--- src/rtl/i2c_pkg.sv ---
`default_nettype none
// ============================================================================
// Module   : i2c_pkg
// Purpose  : Shared types and default timing constants for the FMC424 I2C core
// Revision : 1.0  initial release
// ============================================================================
package i2c_pkg;

   localparam int CLK_HZ        = 156_250_000;
   localparam int SCL_HZ        = 400_000;
   localparam int LOW_CYCLES    = 210;
   localparam int HIGH_CYCLES   = 180;
   localparam int SETTLE_CYCLES = 3;
   localparam int CNT_W         = 9;

   typedef enum logic [1:0] {
      IDLE = 2'd0,
      LOW  = 2'd1,
      HIGH = 2'd2
   } state_t;

endpackage
`default_nettype wire

--- src/rtl/sync_2ff.sv ---
`default_nettype none
// ============================================================================
// Module   : sync_2ff
// Purpose  : Two-flop synchronizer presetting to 1 (idle level of an I2C line)
// Revision : 1.0  initial release
// ============================================================================
module sync_2ff (
   input  logic clk,
   input  logic rst_n,
   input  logic i_d,
   output logic o_q
);

   logic r_meta;
   logic r_sync;

   always_ff @(posedge clk or negedge rst_n) begin
      if (!rst_n) begin
         r_meta <= 1'b1;
         r_sync <= 1'b1;
      end else begin
         r_meta <= i_d;
         r_sync <= r_meta;
      end
   end

   assign o_q = r_sync;

endmodule
`default_nettype wire

--- src/rtl/clk_gen.sv ---
`default_nettype none
// ============================================================================
// Module   : clk_gen
// Purpose  : Open-drain SCL generator with slave clock stretching and phase strobes
// Revision : 1.0  initial release
// ============================================================================
module clk_gen #(
   parameter int LOW_CYCLES    = i2c_pkg::LOW_CYCLES,
   parameter int HIGH_CYCLES   = i2c_pkg::HIGH_CYCLES,
   parameter int SETTLE_CYCLES = i2c_pkg::SETTLE_CYCLES
) (
   input  logic CLK,
   input  logic RST_N,
   input  logic en,
   input  logic scl_i,
   output logic scl_t,
   output logic scl_fall,
   output logic scl_low_mid,
   output logic scl_rise,
   output logic scl_high_mid,
   output logic stretching,
   output logic busy
);

   import i2c_pkg::*;

   localparam logic [CNT_W-1:0] c_LOW_LAST  = CNT_W'(LOW_CYCLES - 1);
   localparam logic [CNT_W-1:0] c_LOW_MID   = CNT_W'(LOW_CYCLES / 2);
   localparam logic [CNT_W-1:0] c_HIGH_LAST = CNT_W'(HIGH_CYCLES - 1);
   localparam logic [CNT_W-1:0] c_HIGH_MID  = CNT_W'(HIGH_CYCLES / 2);
   localparam logic [CNT_W-1:0] c_SETTLE    = CNT_W'(SETTLE_CYCLES);

   state_t           r_state;
   logic [CNT_W-1:0] r_cnt;
   logic             r_en;
   logic             w_scl_s;
   logic [CNT_W-1:0] w_cnt_inc;
   logic             w_hold;

   sync_2ff u_scl_sync (
      .clk   (CLK),
      .rst_n (RST_N),
      .i_d   (scl_i),
      .o_q   (w_scl_s)
   );

   assign w_cnt_inc = r_cnt + CNT_W'(1);
   // A slave holding SCL low freezes HIGH once the release has had time to settle
   assign w_hold    = (r_state == HIGH) && (r_cnt >= c_SETTLE) && !w_scl_s;

   // Outputs are written alongside the state update so they line up with r_state
   always_ff @(posedge CLK or negedge RST_N) begin
      if (!RST_N) begin
         r_state      <= IDLE;
         r_cnt        <= '0;
         r_en         <= 1'b0;
         scl_t        <= 1'b1;
         scl_fall     <= 1'b0;
         scl_low_mid  <= 1'b0;
         scl_rise     <= 1'b0;
         scl_high_mid <= 1'b0;
         stretching   <= 1'b0;
         busy         <= 1'b0;
      end else begin
         r_en         <= en;
         scl_fall     <= 1'b0;
         scl_low_mid  <= 1'b0;
         scl_rise     <= 1'b0;
         scl_high_mid <= 1'b0;
         stretching   <= 1'b0;
         unique case (r_state)
            IDLE: begin
               r_cnt <= '0;
               if (r_en) begin
                  r_state  <= LOW;
                  scl_t    <= 1'b0;
                  scl_fall <= 1'b1;
                  busy     <= 1'b1;
               end
            end
            LOW: begin
               // LOW always runs to completion, even if en has dropped
               if (r_cnt == c_LOW_LAST) begin
                  r_state  <= HIGH;
                  r_cnt    <= '0;
                  scl_t    <= 1'b1;
                  scl_rise <= 1'b1;
               end else begin
                  r_cnt       <= w_cnt_inc;
                  scl_low_mid <= (w_cnt_inc == c_LOW_MID);
               end
            end
            HIGH: begin
               if (w_hold) begin
                  stretching <= 1'b1;
               end else if (r_cnt == c_HIGH_LAST) begin
                  r_cnt <= '0;
                  if (r_en) begin
                     r_state  <= LOW;
                     scl_t    <= 1'b0;
                     scl_fall <= 1'b1;
                  end else begin
                     r_state <= IDLE;
                     busy    <= 1'b0;
                  end
               end else begin
                  r_cnt        <= w_cnt_inc;
                  scl_high_mid <= (w_cnt_inc == c_HIGH_MID);
               end
            end
            default: begin
               r_state <= IDLE;
               r_cnt   <= '0;
               scl_t   <= 1'b1;
               busy    <= 1'b0;
            end
         endcase
      end
   end

endmodule
`default_nettype wire

--- config.mk ---
export PLATFORM = ihp-sg13g2
export DESIGN_NAME = clk_gen
export DESIGN_NICKNAME = d
export VERILOG_FILES = /design/src/rtl/i2c_pkg.sv /design/src/rtl/sync_2ff.sv /design/src/rtl/clk_gen.sv
export SDC_FILE = /design/constraint.sdc
export NUM_CORES = 1
export LEC_CHECK = 0
export ABC_AREA = 1
export BUFFER_PORTS_ARGS = -buffer_cell sg13g2_buf_1
export CORE_AREA = 18 18 81 84
export CTS_CLUSTER_DIAMETER = 60
export CTS_CLUSTER_SIZE = 7
export DETAILED_ROUTE_END_ITERATION = 7
export DIE_AREA = 0 0 99 102
export PLACE_DENSITY = 0.72
export SKIP_LAST_GASP = 1
export SLEW_MARGIN = 20
export SYNTH_ARGS = -nofsm -noshare
export SYNTH_HDL_FRONTEND = slang
export SYNTH_SLANG_ARGS = --single-unit
--- constraint.sdc ---
create_clock -name CLK -period 1.2 [get_ports CLK]
set_clock_uncertainty 0.15 [all_clocks]
set_input_delay 0.36 -clock CLK [delete_from_list [all_inputs] [get_ports CLK]]
set_output_delay 0.36 -clock CLK [all_outputs]
set_load 0.1 [all_outputs]
==> metrics.txt, run 1 <==
total number of yosys warnings 1; Leak 109 nW; clk slew on worst S/H paths 0.07 ns; Cell Count, Final, Fillers Out 177; PwrDens 765 mW/mm^2; reg-to-reg endpoint scl_high_mid; fmax a little over 800 MHz; final WL 3650 microns; DR iter-0 viols 88; setup violators final 6; DRC errors left 0; design area 0.00249 sq mm; global-route wire length before repair about 5800 microns; WP data required 1.13 ns; total grt overflow 0; initial antenna violation count 0; CTS tree done; DRT Pass-1 Iters 4; post-synth top area share 0.518; crit-path max FO 5; vias in the first global route 993; row count 17; Placed Area approximately 0.0023 sq mm; Total Nets Final 180; Final Max Slew Viols 0; top-count cell post-synth nand2_1; Synth Instances 136; post-route clock period utilization 1.02; share of cells above drive strength 1 0.271; unrepaired setup endpoints after global routing true; Core Region roughly 0.0040 sq mm; reg2reg setup slack -0.03 ns; Critical Path AT ~1.2 ns; Hold Crit Class flip-flop to flip-flop; Synth area leader dfrbpq_1; Well Taps 0; global-route usage over all layers 0.0527; largest net degree at the start of global routing 9; Clock Path Buffers 2; status finished with violations; port buffer count 10; Max-cap violations 0; wire length on Metal3 between 1000 and 1500 microns; DIE WIDTH around 100 microns; synth unique cells 19; Num CTS Buffers 5; initial core utilization 0.495; RePlAce Congestion 0.453; I/O pin cnt 11; hold_ws approximately 0.051 ns; Setup TNS -0.0861 ns; Avg Inst Size Synth 14.6 sq um; H-tree depth 2; Metal4 WL 283 microns; Cells on Worst Hold Path 0; fillers 211; Ant. Diodes 0; startpoint types flip-flop; sequential element share of the synthesized area 0.518; synth-to-layout area growth 25.1%; syn_nets 140; vias 1016; Die Y 102 microns; Setup crit end kind flip-flop; main flop type after synthesis dfrbpq_1; Routed Antenna Nets 0; Final min period 1.23 ns; register bit count reported by yosys 21; Root Buffer buf_2; Vias per Instance about 5.7; Setup WS post-layout -0.0273 ns; pins over their fanout limit 0; Fin. Hold Viols 0; Slew @ Worst Pin 0.229 ns; critical path startpoint r_cnt[3]; Cells after DPL between 150 and 200; failing checks setup timing; synth top area cells dfrbpq_1 (52%), nand2_1 (9.9%), nor2_1 (7.3%); RR Startpoint r_cnt[3]; WS Path Type flip-flop to flip-flop; Mapped Area between 0.0015 and 0.002 sq mm; WL/cell 20.6 microns; Post-synth top cells nand2_1 (27), dfrbpq_1 (21), nor2_1 (20), inv_1 (17); total clock sinks 21; Metal2 WL 2020 microns; Critical Path End scl_high_mid; Reg2Reg Depth 7; total die area 0.0101 sq mm; peak supply drop 0.00638 V; hpwl dp between 2000 and 3000 microns; Clk Latency, worst-skew pair 0.20 ns; dpl ws -0.00366 ns; Slew HR 0.909
## metrics by stage
| step | util | power (W) |
|---|---|---|
| 2_1_floorplan | - | 0.00146 |
| 3_3_place_gp | 0.565 | 0.00159 |
| 3_5_place_dp | 0.565 | 0.00160 |
| 4_1_cts | 0.591 | 0.00187 |
| 5_1_grt | 0.620 | 0.00199 |
| 6_report | 0.620 | 0.00190 |
## cell families after synthesis
family	share of synthesized area
simple gates	0.340
buf+inv	0.0630
flops	0.518
compound gates	0.0502
xor+xnor	0.0292
## per-layer routing
metal / global-route usage / share of wire
Metal2: 0.150 / 0.55
Metal3: 0.0691 / 0.37
Metal4: 0 / 0.078
Metal5: 0 / 0
## sequential cells by signal (all words and copies together) (netlist names)
name               flops
busy                   1
r_cnt                  9
r_en                   1
r_state                2
scl_fall               1
scl_high_mid           1
scl_low_mid            1
scl_rise               1
scl_t                  1
stretching             1
u_scl_sync.o_q         1
u_scl_sync.r_meta      1
## where the power goes
part / switching (W) / total (W) / internal [W]
logic: 0.000333 / 0.000532 / 0.000199
registers: 0.0000469 / 0.00113 / 0.00108
clock network: 0.000149 / 0.000239 / 0.0000906
## placed cells by master (no fill, tap or decap), drive strengths merged
cell    Yosys  routed
nand2b      5       5
nor2       21      21
nand4       2       2
o21ai       6       6
a21oi       5       5
nand3b      1       1
nor3        8       8
inv        17      20
nor2b       7       7
nand2      30      30
xnor2       4       4
dfrbpq     21      21
buf         2      40
nand3       7       7
## repair_timing
item / 4_1_cts / 5_1_grt
gates resized for setup: 3 / 21
hold buffers: 0 / 0
pin swaps: 4 / 9
setup endpoints to repair: 4 / 16
setup buffers: 3 / 7
endpoints found under the hold margin: 0 / 0
## worst max-delay path: stages (launching register included)
cell	delay, ns
dfrbpq_2	0.21
inv_2	0.05
nor3_2	0.21
nand2_2	0.11
xnor2_1	0.13
nand2_1	0.11
buf_1	0.09
nor2_2	0.04
## final cells by class
type	instances	area (sq um)	area share
flip-flops and latches	21	1040	0.418
repair buffers	35	385	0.155
multi-input cells	96	902	0.363
clock inverters	3	16.3	0.00657
inverters	17	99.8	0.0401
clock buffers	5	45.4	0.0182
## worst min path at each step
stage | start | endpoint
floorplan | u_scl_sync.r_meta | u_scl_sync.o_q
global placement | u_scl_sync.r_meta | u_scl_sync.o_q
detailed placement | u_scl_sync.r_meta | u_scl_sync.o_q
CTS | u_scl_sync.r_meta | u_scl_sync.o_q
global route | u_scl_sync.r_meta | u_scl_sync.o_q
finish | u_scl_sync.r_meta | u_scl_sync.o_q
Power figures use the tool's default switching activity.
==> inputs of run 2 (changes only) <==
CELL_PAD_IN_SITES_DETAIL_PLACEMENT = 0   (was not set)
CELL_PAD_IN_SITES_GLOBAL_PLACEMENT = 1   (was not set)
CORE_AREA = not set   (was 18 18 81 84)
CORE_UTILIZATION = 45   (was not set)
DIE_AREA = not set   (was 0 0 99 102)
PLACE_DENSITY = 0.84   (was 0.72)
==> metrics.txt, run 2 (synthesized netlist as in run 1, its figures left out) <==
status finished with violations; failing checks setup timing; Final Util 0.587 (-0.0334); Vias per Instance 5.35 (-6.8%); DRC errors left 0 (unchanged); total die area 0.0103 sq mm (+1.9%); multi-input logic area 862 sq um (-4.4%); leading cell type in the layout, fill and taps excluded buf_1; DIE WIDTH 101 microns (+2.5%); Pint 0.00139 W (+1.1%); synth-to-layout area growth 24.7%; Ant. Diodes 0 (unchanged); Top Registers r_cnt (9), r_state (2); share of cells above drive strength 1 0.183 (-0.0884); Sw Pwr 0.000533 W (+0.77%); Gate power share 0.294 (+0.015); initial core utilization 0.470 (-0.0253); Setup crit end kind flip-flop; Slew @ Worst Pin 0.232 ns (+0.00302 ns); max reg flops 9 (unchanged); RePlAce Congestion 0.456 (+0.66%); post-route clock period utilization 1.05 (+0.0310); vias in the first global route 966 (-2.7%); DRT Pass-1 Iters 4 (unchanged); final WL 3360 microns (-7.8%); I/O pin cnt 11 (unchanged); total grt overflow 0 (unchanged); Fin. Hold Viols 0 (unchanged); initial antenna violation count 0 (unchanged); Net Sw Frac 0.277 (-0.000747); Slew HR 0.907 (-0.00120); Register Area 0.00103 sq mm (-0.70%); Max-cap violations 0 (unchanged); Final Max Slew Viols 0 (unchanged); hold_ws 0.0524 ns (+0.00152 ns); Clk Latency, worst-skew pair 0.21 ns (about the same); WL/cell 18.1 microns (-12%); Num CTS Buffers 5 (unchanged); wire length on Metal3 1320 microns (-1.7%); CTS tree done; clock network power share 0.125 (about the same); Leak 123 nW (+12%); Well Taps 0 (unchanged); fillers 230 (+9.0%); row count 17 (unchanged); global-route wire length before repair 5570 microns (-3.6%); DR iter-0 viols 74 (-16%); clk slew on worst S/H paths 0.07 ns (about the same); Setup WS post-layout -0.0644 ns (-0.0372 ns); pins over their fanout limit 0 (unchanged); Die Y 101 microns (-0.54%); Top reg by flops r_cnt; Hold Crit Class flip-flop to flip-flop; peak supply drop 0.00930 V (+46%); setup violators final 7 (+1); port buffer count 10 (unchanged); hpwl dp 2450 microns (-2.6%); global-route usage over all layers 0.0491 (-0.00358); total clock sinks 21 (unchanged); PwrDens 776 mW/mm^2 (+1.3%); Clock Path Buffers 2 (unchanged); WS Path Type flip-flop to flip-flop; Metal2 WL 1950 microns (-3.2%); crit-path max FO 6 (+1); Total Nets Final 189 (+5.0%); most frequent cells in the layout buf_1 (31), nand2_1 (23), dfrbpq_1 (20), inv_1 (19), nor2_1 (16); Root Buffer buf_2; startpoint types flip-flop; WP data required 1.11 ns (-0.02 ns); Critical Path AT 1.18 ns (+0.02 ns); largest net degree at the start of global routing 9 (unchanged); fmax 791 MHz (-2.9%); Core Region 0.00423 sq mm (+5.4%); vias 995 (-2.1%); Routed Antenna Nets 0 (unchanged); Reg power frac 0.581 (-0.014); Final min period 1.26 ns (+0.0372 ns); H-tree depth 2 (unchanged); unrepaired setup endpoints after global routing true; Metal4 WL 86 microns (-70%)
[run 2: changes by cell type in the layout (fill, tap and decap cells not counted), moves of 3 or more]
cell | previous run | this run
dfrbpq_1 | 16 | 20
buf_1 | 22 | 31
dfrbpq_2 | 5 | 1
nor3_2 | 4 | 1
inv_1 | 16 | 19
inv_2 | 4 | 1
nor3_1 | 4 | 7
[run 2: stage by stage]
step | power, W | area, sq um | std cells | setup WS (ns) | TNS (ns)
floorplan | 0.00146 | 1990 | 136 | 0.0776 | 0
global placement | 0.00161 | 2300 | 166 | 0.0446 | 0
detailed placement | 0.00162 | 2300 | 166 | -0.0147 | -0.0147
CTS | 0.00188 | 2420 | 182 | -0.00282 | -0.00336
global route | 0.00202 | 2480 | 186 | -0.168 | -1.43
finish | 0.00192 | 2480 | 186 | -0.0644 | -0.250
[run 2: final timing paths]
| kind | start | to | slack (ns) | cells after the start |
|---|---|---|---|---|
| min in group asynchronous | RST_N | r_state[0] | 0.34 | 2 |
| hold reg to reg | u_scl_sync.r_meta | u_scl_sync.o_q | 0.05 | 0 |
| max in group asynchronous | RST_N | stretching | 0.44 | 3 |
| setup / recovery | r_cnt[1] | scl_low_mid | -0.06 | 5 |
| hold / removal | u_scl_sync.r_meta | u_scl_sync.o_q | 0.05 | 0 |
| setup reg to reg | r_cnt[1] | scl_low_mid | -0.06 | 5 |
[run 2: final cells by class]
class                           count  share of cell area
Inverter                           17              0.0381
Timing Repair Buffer               44               0.173
Clock inverter                      3             0.00659
Multi-Input combinational cell     96               0.348
Clock buffer                        5              0.0183
Sequential cell                    21               0.416
[run 2: what timing repair did]
action,CTS,global route
hold buffers,0,0
endpoints found under the setup margin,2,16
pin swaps,5,2
setup buffers,8,5
gates resized for setup,4,7
[run 2: per-layer routing]
layer / share of wire / vias to the layer above / track usage
Metal3: 0.39 / 26 / 0.0709
Metal5: 0 / - / 0
Metal1: - / 543 / -
Metal2: 0.58 / 426 / 0.134
Metal4: 0.026 / 0 / 0
[run 2: power by group through the flow]
stage | registers (W) | logic [W] | clock network [W]
finish | 0.00112 | 0.000566 | 0.000240
detailed placement | 0.00113 | 0.000484 | 0
floorplan | 0.00118 | 0.000277 | 0
CTS | 0.00111 | 0.000521 | 0.000249
global route | 0.00112 | 0.000615 | 0.000280
global placement | 0.00113 | 0.000478 | 0
[run 2: worst max-delay path, cell delays in order, from the launching register on]
cell	delay [ns]
dfrbpq_2	0.21
nand2_2	0.08
nor3_2	0.23
xnor2_1	0.19
nand4_1	0.15
nor3_1	0.11
==> inputs of run 3 (changes only) <==
CORE_UTILIZATION = 41   (was 45)
PLACE_DENSITY = 0.75   (was 0.84)
clock period = 1.1 ns   (was 1.2 ns; I/O delays follow)
==> metrics.txt, run 3 (synthesized netlist as in run 1, its figures left out) <==
hold_ws 0.0460 ns (-0.00634 ns); vias 1027 (+3.2%); most frequent cells in the layout buf_1 (37), nand2_1 (19), nor2_1 (16), inv_1 (15), dfrbpq_1 (15); setup violators final 15 (+8); final WL 3430 microns (+2.1%); I/O pin cnt 11 (unchanged); CP bufs+invs 2 (+2); synth-to-layout area growth 34.8%; startpoint types flip-flop; Metal3 Usage GRT 0.0745 (+0.00358); crit-path most repeated cell nor2_1; Top Registers r_cnt (9), r_state (2); Clock Path Buffers 2 (unchanged); RR Startpoint r_cnt[1]; grt peak-use layer Metal2; RePlAce Congestion 0.459 (+0.61%); failing checks setup timing; fmax 831 MHz (+5.0%); initial core utilization 0.422 (-0.0477); WS Path Type flip-flop to flip-flop; Slew HR 0.927 (+0.0195); Top reg by flops r_cnt; DRC errors left 0 (unchanged); Slew @ Worst Pin 0.184 ns (-0.0488 ns); Routed Antenna Nets 0 (unchanged); port buffer count 10 (unchanged); Total Nets Final 202 (+6.9%); post-route clock period utilization 1.09 (+0.0407); Slowest-stage cell, CP dfrbpq_2; vias in the first global route 1019 (+5.5%); status finished with violations; global routing usage on Metal4 0.00451 (+0.00451); Final min period 1.20 ns (-0.0606 ns); Setup TNS -0.834 ns (-0.584 ns); row count 18 (+1); Leak 139 nW (+13%); DRT Pass-1 Iters 4 (unchanged); CTS tree done; hpwl dp 2570 microns (+5.1%); Root Buffer buf_2; Cell Count, Final, Fillers Out 199 (+7.0%); Ant. Diodes 0 (unchanged); total grt overflow 0 (unchanged); leading cell type in the layout, fill and taps excluded buf_1; Final Util 0.569 (-0.0171); Setup WS post-layout -0.104 ns (-0.0394 ns); Top delay family on crit path simple AND/OR/NAND/NOR gates; PwrDens 826 mW/mm^2 (+6.5%); Fin. Hold Viols 0 (unchanged); initial antenna violation count 0 (unchanged); WL/cell 17.3 microns (-4.6%); Core Region 0.00470 sq mm (+11%); Register Area 0.00104 sq mm (+0.88%); Setup crit end kind flip-flop; unrepaired setup endpoints after global routing true; DIE WIDTH 105 microns (+3.1%); total die area 0.0109 sq mm (+6.3%); share of cells above drive strength 1 0.302 (+0.119); max reg flops 9 (unchanged); Vias per Instance 5.16 (-3.5%); clk slew on worst S/H paths 0.07 ns (about the same); multi-input logic area 907 sq um (+5.3%); Die Y 105 microns (+3.1%); crit-path max FO 3 (-3); Hold Crit Class flip-flop to flip-flop; reg2reg setup slack -0.10 ns (-0.04 ns); peak supply drop 0.00875 V (-5.9%); largest net degree at the start of global routing 9 (unchanged); H-tree depth 2 (unchanged); Cells after DPL 181 (+9.0%); total clock sinks 21 (unchanged); hold path startpoint u_scl_sync.r_meta; pins over their fanout limit 0 (unchanged); Critical Path AT 1.13 ns (-0.05 ns); DR iter-0 viols 43 (-42%); fillers 282 (+23%); Num CTS Buffers 5 (unchanged); Final Max Slew Viols 0 (unchanged); Metal2 GRT Util 0.125 (-0.00979); global-route wire length before repair 5720 microns (+2.7%); global-route usage over all layers 0.0491 (about the same); Well Taps 0 (unchanged); Clk Latency, worst-skew pair 0.21 ns (about the same); WP data required 1.03 ns (-0.08 ns); Max-cap violations 0 (unchanged); worst-path cell chain nand2_2 > buf_2 > buf_1 > nor2_1 > nor2_1 > nor3_2 > nand4_1 > nor3_1; max incr delay on CP 0.21 ns (-0.02 ns); critical path startpoint r_cnt[1]
[run 3: path summary, 6_finish.rpt]
| kind | to | cells after the start |
|---|---|---|
| worst max-delay path | scl_low_mid | 8 |
| worst min-delay path | u_scl_sync.o_q | 0 |
| worst max register to register | scl_low_mid | 8 |
| worst min register to register | u_scl_sync.o_q | 0 |
| max in group asynchronous | r_cnt[7] | 3 |
| min in group asynchronous | r_state[1] | 2 |
[run 3: stage by stage]
stage,worst slack (ns),instance area (sq um),total power [W]
2_1_floorplan,-0.0171,1990,0.00160
3_3_place_gp,-0.0554,2450,0.00182
3_5_place_dp,-0.0798,2450,0.00184
4_1_cts,-0.0859,2590,0.00216
5_1_grt,-0.189,2680,0.00233
6_report,-0.104,2680,0.00221
[run 3: metal layers]
| layer | share of wire | wire, microns |
|---|---|---|
| Metal5 | 0.00087 | 3 |
| Metal4 | 0.065 | 223 |
| Metal3 | 0.42 | 1450 |
| Metal2 | 0.51 | 1750 |
[run 3: final cells by class]
| cell class | instances | share of cell area |
|---|---|---|
| clock inverter | 3 | 0.00610 |
| sequential | 21 | 0.388 |
| timing repair buffer | 57 | 0.212 |
| inverter | 17 | 0.0379 |
| clock buffer | 5 | 0.0169 |
| multi-input combinational | 96 | 0.339 |
[run 3: power breakdown]
part	switching [W]	total (W)	internal [W]
logic	0.000400	0.000709	0.000308
clock network	0.000176	0.000275	0.0000992
registers	0.0000439	0.00123	0.00118
total	0.000620	0.00221	0.00159
[run 3: timing repair]
action | 4_1_cts | 5_1_grt
pin swaps | 16 | 10
endpoints found under the hold margin | 0 | 0
setup endpoints to repair | 16 | 16
gates resized for setup | 17 | 13
hold buffers | 0 | 0
setup buffers | 3 | 7
